$ cat src/rtl/spi_frame_tx_if.sv
// SPI pins, link-alive qualifier and frame status exchanged between a SPI master and spi_frame_tx.
interface spi_frame_tx_if;
    logic       sclk;
    logic       cs_n;
    logic       detect;
    logic       miso;
    logic       busy;
    logic       frame_done;
    logic [7:0] frame_cnt;

    modport slave (
        input  sclk, cs_n, detect,
        output miso, busy, frame_done, frame_cnt
    );

    modport master (
        output sclk, cs_n, detect,
        input  miso, busy, frame_done, frame_cnt
    );
endinterface

$ cat src/rtl/spi_frame_tx.sv
// Dummy camera SPI slave: streams a (x + y + frame count) test pattern on MISO, MSB first, SPI mode 0.
// Defining SPI_FRAME_TX_HEADER_EN prefixes every frame with the words 0xA5 and the frame count.
module spi_frame_tx #(
    parameter int WIDTH    = 64,
    parameter int HEIGHT   = 64,
    parameter int PIX_BITS = 8
) (
    input  logic          CLK,
    input  logic          RST,
    spi_frame_tx_if.slave bus
);
    localparam int XW = (WIDTH > 1) ? $clog2(WIDTH) : 1;
    localparam int YW = (HEIGHT > 1) ? $clog2(HEIGHT) : 1;
    localparam int BW = (PIX_BITS > 1) ? $clog2(PIX_BITS) : 1;
    localparam logic [BW-1:0] BIT_TOP = BW'(PIX_BITS - 1);
    localparam logic [XW-1:0] X_LAST  = XW'(WIDTH - 1);
    localparam logic [YW-1:0] Y_LAST  = YW'(HEIGHT - 1);

    localparam logic [1:0] S_IDLE  = 2'd0;
    localparam logic [1:0] S_ARM   = 2'd1;
    localparam logic [1:0] S_SHIFT = 2'd2;

    logic [1:0]          state;
    logic [XW-1:0]       x;
    logic [YW-1:0]       y;
    logic [BW-1:0]       bit_idx;
    logic [PIX_BITS-2:0] shreg;
    logic                shift_out;
    logic                done_pulse;
    logic [7:0]          frame_count;

    logic [2:0] sclk_sync;
    logic [2:0] cs_sync;
    logic       sclk_fall;
    logic       cs_high;

    logic                end_of_line;
    logic                end_of_frame;
    logic [XW-1:0]       adv_x;
    logic [YW-1:0]       adv_y;
    logic [7:0]          adv_cnt;
    logic [XW-1:0]       next_x;
    logic [YW-1:0]       next_y;
    logic [7:0]          next_cnt;
    logic                next_done;
    logic [PIX_BITS-1:0] start_word;
    logic [PIX_BITS-1:0] next_word;

`ifdef SPI_FRAME_TX_HEADER_EN
    localparam logic [PIX_BITS-1:0] HDR_SYNC = PIX_BITS'(8'hA5);
    // 0: sync word, 1: frame-count word, 2: pixel stream
    logic [1:0] hdr_idx;
    logic [1:0] next_hdr;
`endif

    function automatic logic [PIX_BITS-1:0] pix_of(input logic [XW-1:0] px,
                                                   input logic [YW-1:0] py,
                                                   input logic [7:0]    pc);
        return PIX_BITS'(px) + PIX_BITS'(py) + PIX_BITS'(pc);
    endfunction

    always_ff @(posedge CLK) begin
        if (RST) begin
            sclk_sync <= 3'b000;
            cs_sync   <= 3'b111;
        end else begin
            sclk_sync <= {sclk_sync[1:0], bus.sclk};
            cs_sync   <= {cs_sync[1:0], bus.cs_n};
        end
    end

    assign sclk_fall = sclk_sync[2] & ~sclk_sync[1];
    assign cs_high   = cs_sync[2];

    // start_word opens a transaction; next_* describe the stream once the current word completes.
    always_comb begin
        end_of_line  = (x == X_LAST);
        end_of_frame = end_of_line && (y == Y_LAST);
        adv_x        = end_of_line ? '0 : x + 1'b1;
        adv_y        = end_of_frame ? '0 : (end_of_line ? y + 1'b1 : y);
        adv_cnt      = end_of_frame ? frame_count + 8'd1 : frame_count;
        next_x       = adv_x;
        next_y       = adv_y;
        next_cnt     = adv_cnt;
        next_done    = end_of_frame;
        next_word    = pix_of(adv_x, adv_y, adv_cnt);
        start_word   = pix_of(x, y, frame_count);
`ifdef SPI_FRAME_TX_HEADER_EN
        next_hdr = hdr_idx;
        if (hdr_idx == 2'd0) begin
            start_word = HDR_SYNC;
            next_hdr   = 2'd1;
            next_x     = x;
            next_y     = y;
            next_cnt   = frame_count;
            next_done  = 1'b0;
            next_word  = PIX_BITS'(frame_count);
        end else if (hdr_idx == 2'd1) begin
            start_word = PIX_BITS'(frame_count);
            next_hdr   = 2'd2;
            next_x     = x;
            next_y     = y;
            next_cnt   = frame_count;
            next_done  = 1'b0;
            next_word  = pix_of(x, y, frame_count);
        end else if (end_of_frame) begin
            next_hdr  = 2'd0;
            next_word = HDR_SYNC;
        end
`endif
    end

    always_ff @(posedge CLK) begin
        if (RST) begin
            state       <= S_IDLE;
            x           <= '0;
            y           <= '0;
            bit_idx     <= BIT_TOP;
            shreg       <= '0;
            shift_out   <= 1'b0;
            done_pulse  <= 1'b0;
            frame_count <= '0;
`ifdef SPI_FRAME_TX_HEADER_EN
            hdr_idx     <= 2'd0;
`endif
        end else begin
            done_pulse <= 1'b0;
            if (state != S_IDLE && !bus.detect) begin
                // Link lost: the frame restarts from its origin but the frame count survives.
                state     <= S_IDLE;
                x         <= '0;
                y         <= '0;
                bit_idx   <= BIT_TOP;
                shift_out <= 1'b0;
`ifdef SPI_FRAME_TX_HEADER_EN
                hdr_idx   <= 2'd0;
`endif
            end else begin
                case (state)
                    S_IDLE: begin
                        shift_out <= 1'b0;
                        if (bus.detect) begin
                            state <= S_ARM;
                        end
                    end
                    S_ARM: begin
                        if (cs_high) begin
                            shift_out <= 1'b0;
                        end else begin
                            state     <= S_SHIFT;
                            shreg     <= start_word[PIX_BITS-2:0];
                            shift_out <= start_word[PIX_BITS-1];
                            bit_idx   <= BIT_TOP;
                        end
                    end
                    S_SHIFT: begin
                        if (cs_high) begin
                            // Partial word is dropped; x/y hold so the word is resent whole.
                            state     <= S_ARM;
                            shift_out <= 1'b0;
                            bit_idx   <= BIT_TOP;
`ifdef SPI_FRAME_TX_HEADER_EN
                            if (hdr_idx != 2'd2) begin
                                hdr_idx <= 2'd0;
                            end
`endif
                        end else if (sclk_fall) begin
                            if (bit_idx != '0) begin
                                shift_out <= shreg[PIX_BITS-2];
                                shreg     <= shreg << 1;
                                bit_idx   <= bit_idx - 1'b1;
                            end else begin
                                x           <= next_x;
                                y           <= next_y;
                                frame_count <= next_cnt;
                                done_pulse  <= next_done;
                                shreg       <= next_word[PIX_BITS-2:0];
                                shift_out   <= next_word[PIX_BITS-1];
                                bit_idx     <= BIT_TOP;
`ifdef SPI_FRAME_TX_HEADER_EN
                                hdr_idx     <= next_hdr;
`endif
                            end
                        end
                    end
                    default: begin
                        state     <= S_IDLE;
                        shift_out <= 1'b0;
                    end
                endcase
            end
        end
    end

    assign bus.miso       = shift_out;
    assign bus.busy       = (state == S_SHIFT);
    assign bus.frame_done = done_pulse;
    assign bus.frame_cnt  = frame_count;
endmodule
$ cat src/flat_wrapper.sv
// flat-port wrapper written by rule: the top's interface ports become plain ports
module spi_frame_tx_flat 
#(
    parameter int WIDTH    = 64,
    parameter int HEIGHT   = 64,
    parameter int PIX_BITS = 8
)
  (CLK, RST, bus_sclk, bus_cs_n, bus_detect, bus_miso, bus_busy, bus_frame_done, bus_frame_cnt);
  spi_frame_tx_if bus_i ();
  input  logic CLK;
  input  logic RST;
  input wire logic [$bits(bus_i.sclk)-1:0] bus_sclk;
  input wire logic [$bits(bus_i.cs_n)-1:0] bus_cs_n;
  input wire logic [$bits(bus_i.detect)-1:0] bus_detect;
  output wire logic [$bits(bus_i.miso)-1:0] bus_miso;
  output wire logic [$bits(bus_i.busy)-1:0] bus_busy;
  output wire logic [$bits(bus_i.frame_done)-1:0] bus_frame_done;
  output wire logic [$bits(bus_i.frame_cnt)-1:0] bus_frame_cnt;
  assign bus_i.sclk = bus_sclk;
  assign bus_i.cs_n = bus_cs_n;
  assign bus_i.detect = bus_detect;
  assign bus_miso = bus_i.miso;
  assign bus_busy = bus_i.busy;
  assign bus_frame_done = bus_i.frame_done;
  assign bus_frame_cnt = bus_i.frame_cnt;
  spi_frame_tx #(.WIDTH(WIDTH), .HEIGHT(HEIGHT), .PIX_BITS(PIX_BITS)) u_core (.CLK(CLK), .RST(RST), .bus(bus_i));
endmodule
$ cat config.mk
export PLATFORM = asap7
export DESIGN_NAME = spi_frame_tx_flat
export DESIGN_NICKNAME = d
export VERILOG_FILES = /design/src/rtl/spi_frame_tx_if.sv /design/src/rtl/spi_frame_tx.sv /design/src/flat_wrapper.sv
export SDC_FILE = /design/constraint.sdc
export NUM_CORES = 1
export LEC_CHECK = 0
export BUFFER_PORTS_ARGS = -buffer_cell BUFx2_ASAP7_75t_R
export CAP_MARGIN = 20
export CORE_ASPECT_RATIO = 1.2
export CORE_MARGIN = 1.2
export CORE_UTILIZATION = 30
export CORNER = TC
export CTS_CLUSTER_SIZE = 25
export DETAILED_ROUTE_END_ITERATION = 10
export GPL_TIMING_DRIVEN = 0
export PLACE_DENSITY = 0.45
export SLEW_MARGIN = 15
export SYNTH_ARGS = -nofsm -noshare
export SYNTH_HDL_FRONTEND = slang
export SYNTH_SLANG_ARGS = --single-unit
$ cat constraint.sdc
# times in ps, capacitances in fF
create_clock -name CLK -period 750 [get_ports CLK]
set_clock_uncertainty 20 [all_clocks]
set_input_delay 225 -clock CLK [delete_from_list [all_inputs] [get_ports CLK]]
set_output_delay 225 -clock CLK [all_outputs]
set_load 10 [all_outputs]
==> out/results.tsv, run 1 <==
metric	value	unit
whs	26.4	ps
post-cts-setup-buffer-count	0	
syn_inst	349	
design_power_total	123	µW
timing.setup.tns	0	ps
synth_top_area_share	26.3	%
cts_tree	done	
min_period	642	ps
cts-hold-fix-buffers	0	
combinationalPowerShare	3.1	%
synthArstFlopShare	0	%
routabilityCongestion	0.545	
gr-total-overflow	0	
regArea	11.7	µm²
grt_max_degree	14	
power.clock.fraction	45.5	%
slew_headroom	74.0	%
die_w	13.5	µm
rsz0062_at_grt	false	
cts_buffers	5	
tightest_slew	83.3	ps
ctsLongestPathBuffers	2	
drive_gt1_share	39.0	%
root_buffer	BUFx4	
numPortBuffers	15	
yosysMostFrequentCell	INVx1	
endpoint_kind	flop	
worstPathArrival	679	ps
min_path_type	flop to flop	
slew_viol_final	0	
crit_chain	BUFx4f -> OR4x1 -> BUFx6f -> OR3x1 -> OR3x1 -> OR2x2 -> XNOR2x2 -> FAx1 -> FAx1 -> OA21x2 -> OA211x2 -> AO21x1 -> OR4x1 -> OA211x2 -> XNOR2x1 -> AO21x2	
ys_top_cells_by_area	DFFHQNx1, XNOR2x2, FAx1, OA211x2, NAND2x1	
drt_iter0_markers	58	
dieArea	212	µm²
antennaDiodeCount	0	
p_leak	0.0508	µW
cts_resized	0	
synth_common_cells	INVx1, DFFHQNx1, NAND2x1	
layout.nets	391	
fin_crit_sh	85.6	%
setup_viol	0	
status	finished, final reports clean	
grt_pass1_vias	2750	
start_util	31.0	%
synth.avg_cell_area	0.127	µm²
drcViolationCount	0	
p_sw	27.5	µW
synth_seq_area_share	26.3	%
rows	48	
syn-cell-area	44.3	µm²
htree_levels	2	
holdPathStages	1	
syn_nets	369	
ys_ff_latch	40	
synth_cell_types	33	
power.density	2500	nW/µm²
seqPwrFrac	51.5	%
grt_usage	5.53	%
critical_path_class	flop to flop	
p_int	95.9	µW
finalHoldViolations	0	
ys.flop_type	DFFHQNx1	
routed_wl	929	µm
via_per_inst	6.31	
cts_sinks	40	
area_growth	11.6	%
n_fill_cell	735	
p_sw_share	22.3	%
fin_ws	108	ps
critPathSlowestCell	DFFHQNx1	
multi_input_comb_area	29.0	µm²
synth-warning-count	1	
max_stage_delay	67	ps
startpoint_type	flop	
vias	2954	
max_freq	1560	MHz
cts.clk_slew.worst_paths	26	ps
crit_required	787	ps
synth_largest_area_cell	DFFHQNx1	
clock_latency	59	ps
pin_count	16	
hpwl	721	µm
reg2reg_depth	16	
max_cap_viol_count	0	
die_h	15.7	µm
vdd.ir_drop.worst	1320	µV
grt_pass1_wl	1.45	mm
place_ws	107	ps
fp.coreArea	143	µm²
ant_nets	0	
routedWlPerCell	1.99	µm
drt_first_pass_iters	4	
path_max_fanout	9	
[sequential cells by signal, summed over array words and instances, names as in the netlist]
register / flops
u_core.x: 6
u_core.bus.miso: 1
u_core.bus.frame_done: 1
u_core.y: 6
u_core.state: 2
u_core.sclk_sync: 3
u_core.shreg: 7
u_core.bit_idx: 3
u_core.bus.frame_cnt: 8
u_core.cs_sync: 3
[cells by family after synthesis]
family | synth area share [%]
AO/OA/AOI/OAI | 23.5
XOR/XNOR | 11.8
adder cells (fa/ha/maj) | 8.10
buffers and inverters | 8.10
flip-flops | 26.3
AND/OR/NAND/NOR | 22.1
[cells in the final DEF (no fill, tap or decap), types with 13 or more instances in the layout]
cell type,n
XNOR2x2,24
FAx1,15
OA211x2,24
BUFx2,31
OA21x2,16
DFFHQNx1,40
NAND2x1,27
INVx1,46
OR2x2,13
OR3x1,22
AO21x1,13
AND3x1,13
[through the flow]
step	instance area, µm²	utilization, %	cells
2_1_floorplan	44.3	-	349
3_5_place_dp	48.2	33.8	460
6_report	49.4	34.6	468
5_1_grt	49.4	34.6	468
4_1_cts	49.4	34.6	468
3_3_place_gp	48.2	33.8	460
[worst max-delay path, delay by kind of cell, from the launching register on]
family	cells	cell delay, ps
AO/OA/AOI/OAI	5	158
XOR/XNOR	2	53
adder cells (fa/ha/maj)	2	85
buffers and inverters	2	57
flip-flops	1	67
AND/OR/NAND/NOR	5	197
[final timing paths]
kind	start	to	slack, ps
worst min register to register	u_core.cs_sync[0]	u_core.cs_sync[1]	26
worst max-delay path	u_core.x[1]	u_core.bus.miso	108
worst min-delay path	u_core.cs_sync[0]	u_core.cs_sync[1]	26
worst max register to register	u_core.x[1]	u_core.bus.miso	108
[cell type report]
type,count,share of cell area (%)
repair buffers,15,2.21
clock buffers,7,2.33
inverters,46,4.07
plain buffers,19,3.19
well taps,96,5.67
clock inverters,1,0.148
flip-flops and latches,40,23.6
multi-input cells,244,58.8
[layer usage]
metal / part of all wire [%] / track usage, % / vias up / routed length, µm
M1: - / - / 1172 / -
M2: 41 / 11.7 / 1699 / 380
M3: 53 / 12.1 / 70 / 496
M4: 4.0 / 1.60 / 13 / 37
M5: 1.5 / 1.20 / 0 / 14
M6: 0 / 0 / 0 / 0
M7: 0 / 0 / - / 0
[power by group through the flow]
| stage | combinational, µW | clock, µW | sequential, µW |
|---|---|---|---|
| finish | 3.78 | 56.1 | 63.6 |
| global route | 4.05 | 58.7 | 63.6 |
| floorplan | 2.70 | 0 | 66.2 |
| global placement | 3.84 | 0 | 66.3 |
| detailed placement | 3.86 | 0 | 66.3 |
| CTS | 3.85 | 56.9 | 63.6 |
(Power assumes the default switching activity.)
==> inputs of run 2 (changes only) <==
CORE_MARGIN = 1.5   (was 1.2)
PLACE_DENSITY = default   (was 0.45)
PLACE_DENSITY_LB_ADDON = 0.12   (was default)
==> out/results.tsv, run 2 (synthesis gave the netlist of run 1 again) <==
metric	value	unit	change
htree_levels	2		unchanged
grt_pass1_vias	2770		+0.73%
dr_wl_m3	486	µm	-2.0%
startpoint_type	flop		
vdd.ir_drop.worst	2180	µV	+65%
final_cell_mix	INVx1, DFFHQNx1, BUFx2, NAND2x1		
path_max_fanout	9		unchanged
grt_pass1_wl	1.45	mm	-0.34%
crit_end	u_core.bus.miso		
reg2reg_depth	16		unchanged
dieArea	230	µm²	+8.4%
routedWlPerCell	1.97	µm	-0.97%
tightest_slew	81.1	ps	-2.25 ps
crit_required	787	ps	about the same
numPortBuffers	15		unchanged
fp.coreArea	143	µm²	+0.49%
root_buffer	BUFx4		
grt_usage	5.06	%	-0.47 points
wl_m4	58	µm	+57%
grt_max_degree	14		unchanged
critPathSlowestCell	DFFHQNx1		
routabilityCongestion	0.523		-4.1%
max_stage_delay	67	ps	about the same
drcViolationCount	0		unchanged
vias	2943		-0.37%
crit_cells	16		unchanged
worstPathArrival	674	ps	-5 ps
area_growth	11.6	%	unchanged
wl_m2	360	µm	-5.3%
setup.worst_path.start	u_core.x[1]		
die_w	14.1	µm	+4.4%
layout.nets	391		unchanged
power.density	2490	nW/µm²	-0.31%
slew_viol_final	0		unchanged
p_leak	0.0508	µW	unchanged
ant_nets	0		unchanged
max_cap_viol_count	0		unchanged
slew_headroom	74.7	%	+0.70 points
drt_first_pass_iters	2		-2
ctsLongestPathBuffers	2		unchanged
crit_family	simple AND/OR/NAND/NOR gates		
largest_reg_flops	8		unchanged
start_util	30.9	%	-0.15 points
n_fill_cell	686		-6.7%
path_buf_inv	2		unchanged
fin_crit_sh	85.0	%	-0.63 points
r2r-start	u_core.x[1]		
via_per_inst	6.29		-0.37%
routed_wl	920	µm	-0.97%
layout_commonest_cell	INVx1		
critical_path_class	flop to flop		
ff2ff_setup_slack	113	ps	+5 ps
drive_gt1_share	39.0	%	unchanged
antennaDiodeCount	0		unchanged
pin_count	16		unchanged
rsz0062_at_grt	false		
min_path_type	flop to flop		
drt_iter0_markers	55		-5.2%
clock_latency	60	ps	about the same
timing.setup.tns	0	ps	unchanged
cts.clk_slew.worst_paths	27	ps	about the same
finalHoldViolations	0		unchanged
gr-total-overflow	0		unchanged
status	finished, final reports clean		
cts_sinks	40		unchanged
min_period	637	ps	-4.71 ps
cts_buffers	5		unchanged
post-cts-setup-buffer-count	0		unchanged
setup_viol	0		unchanged
hpwl	710	µm	-1.5%
crit_chain	BUFx4f -> OR4x1 -> BUFx6f -> OR3x1 -> OR3x1 -> OR2x2 -> XNOR2x2 -> FAx1 -> FAx1 -> OA21x2 -> OA211x2 -> AO21x1 -> OR4x1 -> OA211x2 -> XNOR2x1 -> AO21x2		
worstReg2RegEnd	u_core.bus.miso		
layout.cells.non_filler	468		unchanged
endpoint_kind	flop		
cts_resized	0		unchanged
placed_cells	460		unchanged
cts_tree	done		
max_freq	1570	MHz	+0.74%
die_h	16.3	µm	+3.8%
rows	48		unchanged
cts-hold-fix-buffers	0		unchanged
-- run 2: cell counts in the layout (fill, tap and decap cells not counted) --
No cell type changed its count.
-- run 2: layer usage --
layer | vias to the layer above | GRT usage (%) | part of all wire (%)
M1 | 1172 | - | -
M4 | 13 | 1.47 | 6.3
M2 | 1652 | 10.8 | 39
M5 | 0 | 1.07 | 1.5
M6 | 0 | 0 | 0
M7 | - | 0 | 0
M3 | 106 | 11.0 | 53
-- run 2: worst min-delay path by stage --
stage / slack, ps / cells past startpoint / startpoint / end
after floorplan: 26 / 1 / u_core.cs_sync[0] / u_core.cs_sync[1]
after global placement: 27 / 1 / u_core.cs_sync[1] / u_core.cs_sync[2]
after detailed placement: 26 / 1 / u_core.cs_sync[1] / u_core.cs_sync[2]
after CTS: 26 / 1 / u_core.cs_sync[1] / u_core.cs_sync[2]
after global routing: 26 / 1 / u_core.cs_sync[1] / u_core.cs_sync[2]
final: 26 / 1 / u_core.cs_sync[1] / u_core.cs_sync[2]
-- run 2: cell type report --
cell class / count / area (µm²) / share of cell area (%)
timing repair buffer: 15 / 1.09 / 2.21
clock buffer: 7 / 1.15 / 2.33
inverter: 46 / 2.01 / 4.07
sequential: 40 / 11.7 / 23.6
multi-input combinational: 244 / 29.0 / 58.8
tap: 96 / 2.80 / 5.67
clock inverter: 1 / 0.0729 / 0.148
buffer: 19 / 1.57 / 3.19
-- run 2: report_power, final --
group          leakage, µW  switching (µW)  internal (µW)
clock network      0.00170            24.3           31.4
logic               0.0403            2.46           1.34
registers          0.00875           0.408           63.1
total               0.0508            27.2           95.9
-- run 2: through the flow --
step                util [%]  area (µm²)  setup slack [ps]  total power [µW]  hold slack (ps)
floorplan                  -        44.3               153              68.9             25.7
global placement        33.6        48.2               111              70.2             26.8
detailed placement      33.6        48.2               112              70.1             26.5
CTS                     34.4        49.4               108               124             26.4
global route            34.4        49.4              94.6               126             26.4
finish                  34.4        49.4               113               123             26.0
==> inputs of run 3 (changes only) <==
clock period = 580 ps   (was 750 ps; I/O delays follow)
==> out/results.tsv, run 3 (synthesis gave the netlist of run 1 again) <==
metric	value	unit	change
status	finished, final reports clean		
finalHoldViolations	0		unchanged
combinationalPowerShare	3.3	%	+0.2 points
numPortBuffers	15		unchanged
worstPathArrival	615	ps	-59 ps
power.density	2950	nW/µm²	+18%
htree_levels	2		unchanged
area_growth	13.8	%	
routedWlPerCell	1.96	µm	-0.16%
grt_pass1_wl	1.50	mm	+3.7%
clock_latency	59	ps	about the same
p_int	115	µW	+19%
min_path_type	flop to flop		
whs	26.2	ps	+0.249 ps
max_stage_delay	82	ps	+15 ps
die_h	16.3	µm	unchanged
drt_first_pass_iters	2		unchanged
pin_count	16		unchanged
max_freq	1730	MHz	+10%
hold-path-endpoint	u_core.cs_sync[1]		
ctsLongestPathBuffers	2		unchanged
final_util	35.1	%	+0.70 points
routabilityCongestion	0.522		-0.23%
grt_pass1_vias	2876		+3.8%
dr_wl_m3	504	µm	+3.7%
vias	3002		+2.0%
fp.coreArea	143	µm²	unchanged
root_buffer	BUFx4		
grt_max_degree	14		unchanged
wl_m4	41	µm	-29%
drcViolationCount	0		unchanged
dieArea	230	µm²	unchanged
layout_commonest_cell	INVx1		
gr-total-overflow	0		unchanged
final_cell_mix	INVx1, DFFHQNx1, BUFx2, NAND2x1		
ant_nets	0		unchanged
worstReg2RegEnd	u_core.bus.miso		
largest_reg_flops	8		unchanged
holdPathStages	1		unchanged
worst_path_most_repeated_cell	OR3x1		
grt_usage	5.25	%	+0.19 points
p_sw_share	23.0	%	+0.94 points
rsz0062_at_grt	true		
path_max_fanout	6		-3
tightest_slew	78.7	ps	-2.39 ps
cts_tree	done		
antennaDiodeCount	0		unchanged
cts_sinks	40		unchanged
crit_chain	OR3x1 -> OR3x1 -> OR3x1 -> OR2x2 -> XNOR2x2 -> FAx1 -> FAx1 -> OA21x2 -> OA211x2 -> AO21x1 -> OR4x1 -> OA211x2 -> XNOR2x1 -> AO21x2		
ff2ff_setup_slack	2	ps	-111 ps
routed_wl	946	µm	+2.8%
drive_gt1_share	41.5	%	+2.5 points
die_w	14.1	µm	unchanged
p_sw	34.2	µW	+26%
crit_family	simple AND/OR/NAND/NOR gates		
startpoint_type	flop		
p_leak	0.0533	µW	+4.9%
top_layer	M5		
worstHoldStart	u_core.cs_sync[0]		
layout.nets	405		+3.6%
vdd.ir_drop.worst	1610	µV	-26%
cts.clk_slew.worst_paths	27	ps	about the same
slew_headroom	75.4	%	+0.75 points
hpwl	734	µm	+3.3%
via_per_inst	6.23		-0.96%
critical_path_class	flop to flop		
reg2reg_depth	14		-2
endpoint_kind	flop		
setup_viol	0		unchanged
cts-hold-fix-buffers	0		unchanged
slew_viol_final	0		unchanged
max_cap_viol_count	0		unchanged
start_util	30.9	%	unchanged
min_period	578	ps	-59.1 ps
cts_buffers	5		unchanged
seqPwrFrac	55.2	%	+3.6 points
r2r-start	u_core.y[2]		
drt_iter0_markers	73		+33%
path_buf_inv	0		-2
wl_m2	378	µm	+5.0%
power.clock.fraction	41.5	%	-3.8 points
crit_required	617	ps	-170 ps
critPathSlowestCell	DFFHQNx1		
rows	48		unchanged
fin_crit_sh	99.7	%	+15 points
run 3: changes by cell type in the layout (fill, tap and decap cells not counted), sizes merged:
| cell | delta |
|---|---|
| BUF | +14 |
run 3: power by group through the flow:
stage / clock network, µW / logic, µW / registers (µW)
4_1_cts: 63.3 / 5.00 / 82.2
3_3_place_gp: 0 / 5.01 / 85.7
5_1_grt: 65.7 / 5.22 / 82.2
2_1_floorplan: 0 / 3.49 / 85.6
6_report: 61.7 / 4.89 / 82.2
3_5_place_dp: 0 / 4.98 / 85.7
run 3: how the worst max path moves through the flow:
stage	startpoint	to	slack, ps	cells after the start
floorplan	u_core.x[2]	u_core.bus.miso	-4	16
global placement	u_core.x[2]	u_core.bus.miso	-46	16
detailed placement	u_core.x[2]	u_core.bus.miso	-46	16
CTS	u_core.x[1]	u_core.bus.miso	-21	16
global route	u_core.x[3]	u_core.bus.miso	-16	14
finish	u_core.y[2]	u_core.bus.miso	2	14
run 3: timing repair:
action	in CTS	in global routing
endpoints found under the setup margin	5	3
gates resized for setup	1	3
setup buffers	12	5
gates cloned	0	0
pin swaps	12	16
run 3: cell type report:
class	instances	area, µm²
Tap cell	96	2.80
Inverter	46	2.03
Buffer	16	1.20
Clock buffer	7	0.919
Sequential cell	40	11.7
Fill cell	701	93.0
Clock inverter	1	0.102
Timing Repair Buffer	32	2.58
Multi-Input combinational cell	244	29.1
run 3: layer usage:
layer  GRT usage, %  up-vias
M7                0        -
M1                -     1202
M5             1.60        0
M2             11.5     1696
M3             11.2       87
M6                0        0
M4             1.00       17
run 3: metrics by stage:
stage / instance area (µm²) / cells / TNS [ps] / setup WS (ps) / total power, µW
6_report: 50.4 / 482 / 0 / 1.62 / 149
4_1_cts: 50.4 / 480 / -31.4 / -21.0 / 151
3_5_place_dp: 48.2 / 460 / -150 / -45.7 / 90.7
2_1_floorplan: 44.3 / 349 / -4.26 / -4.26 / 89.1
5_1_grt: 50.4 / 482 / -35.7 / -15.7 / 153
3_3_place_gp: 48.2 / 460 / -146 / -46.4 / 90.7
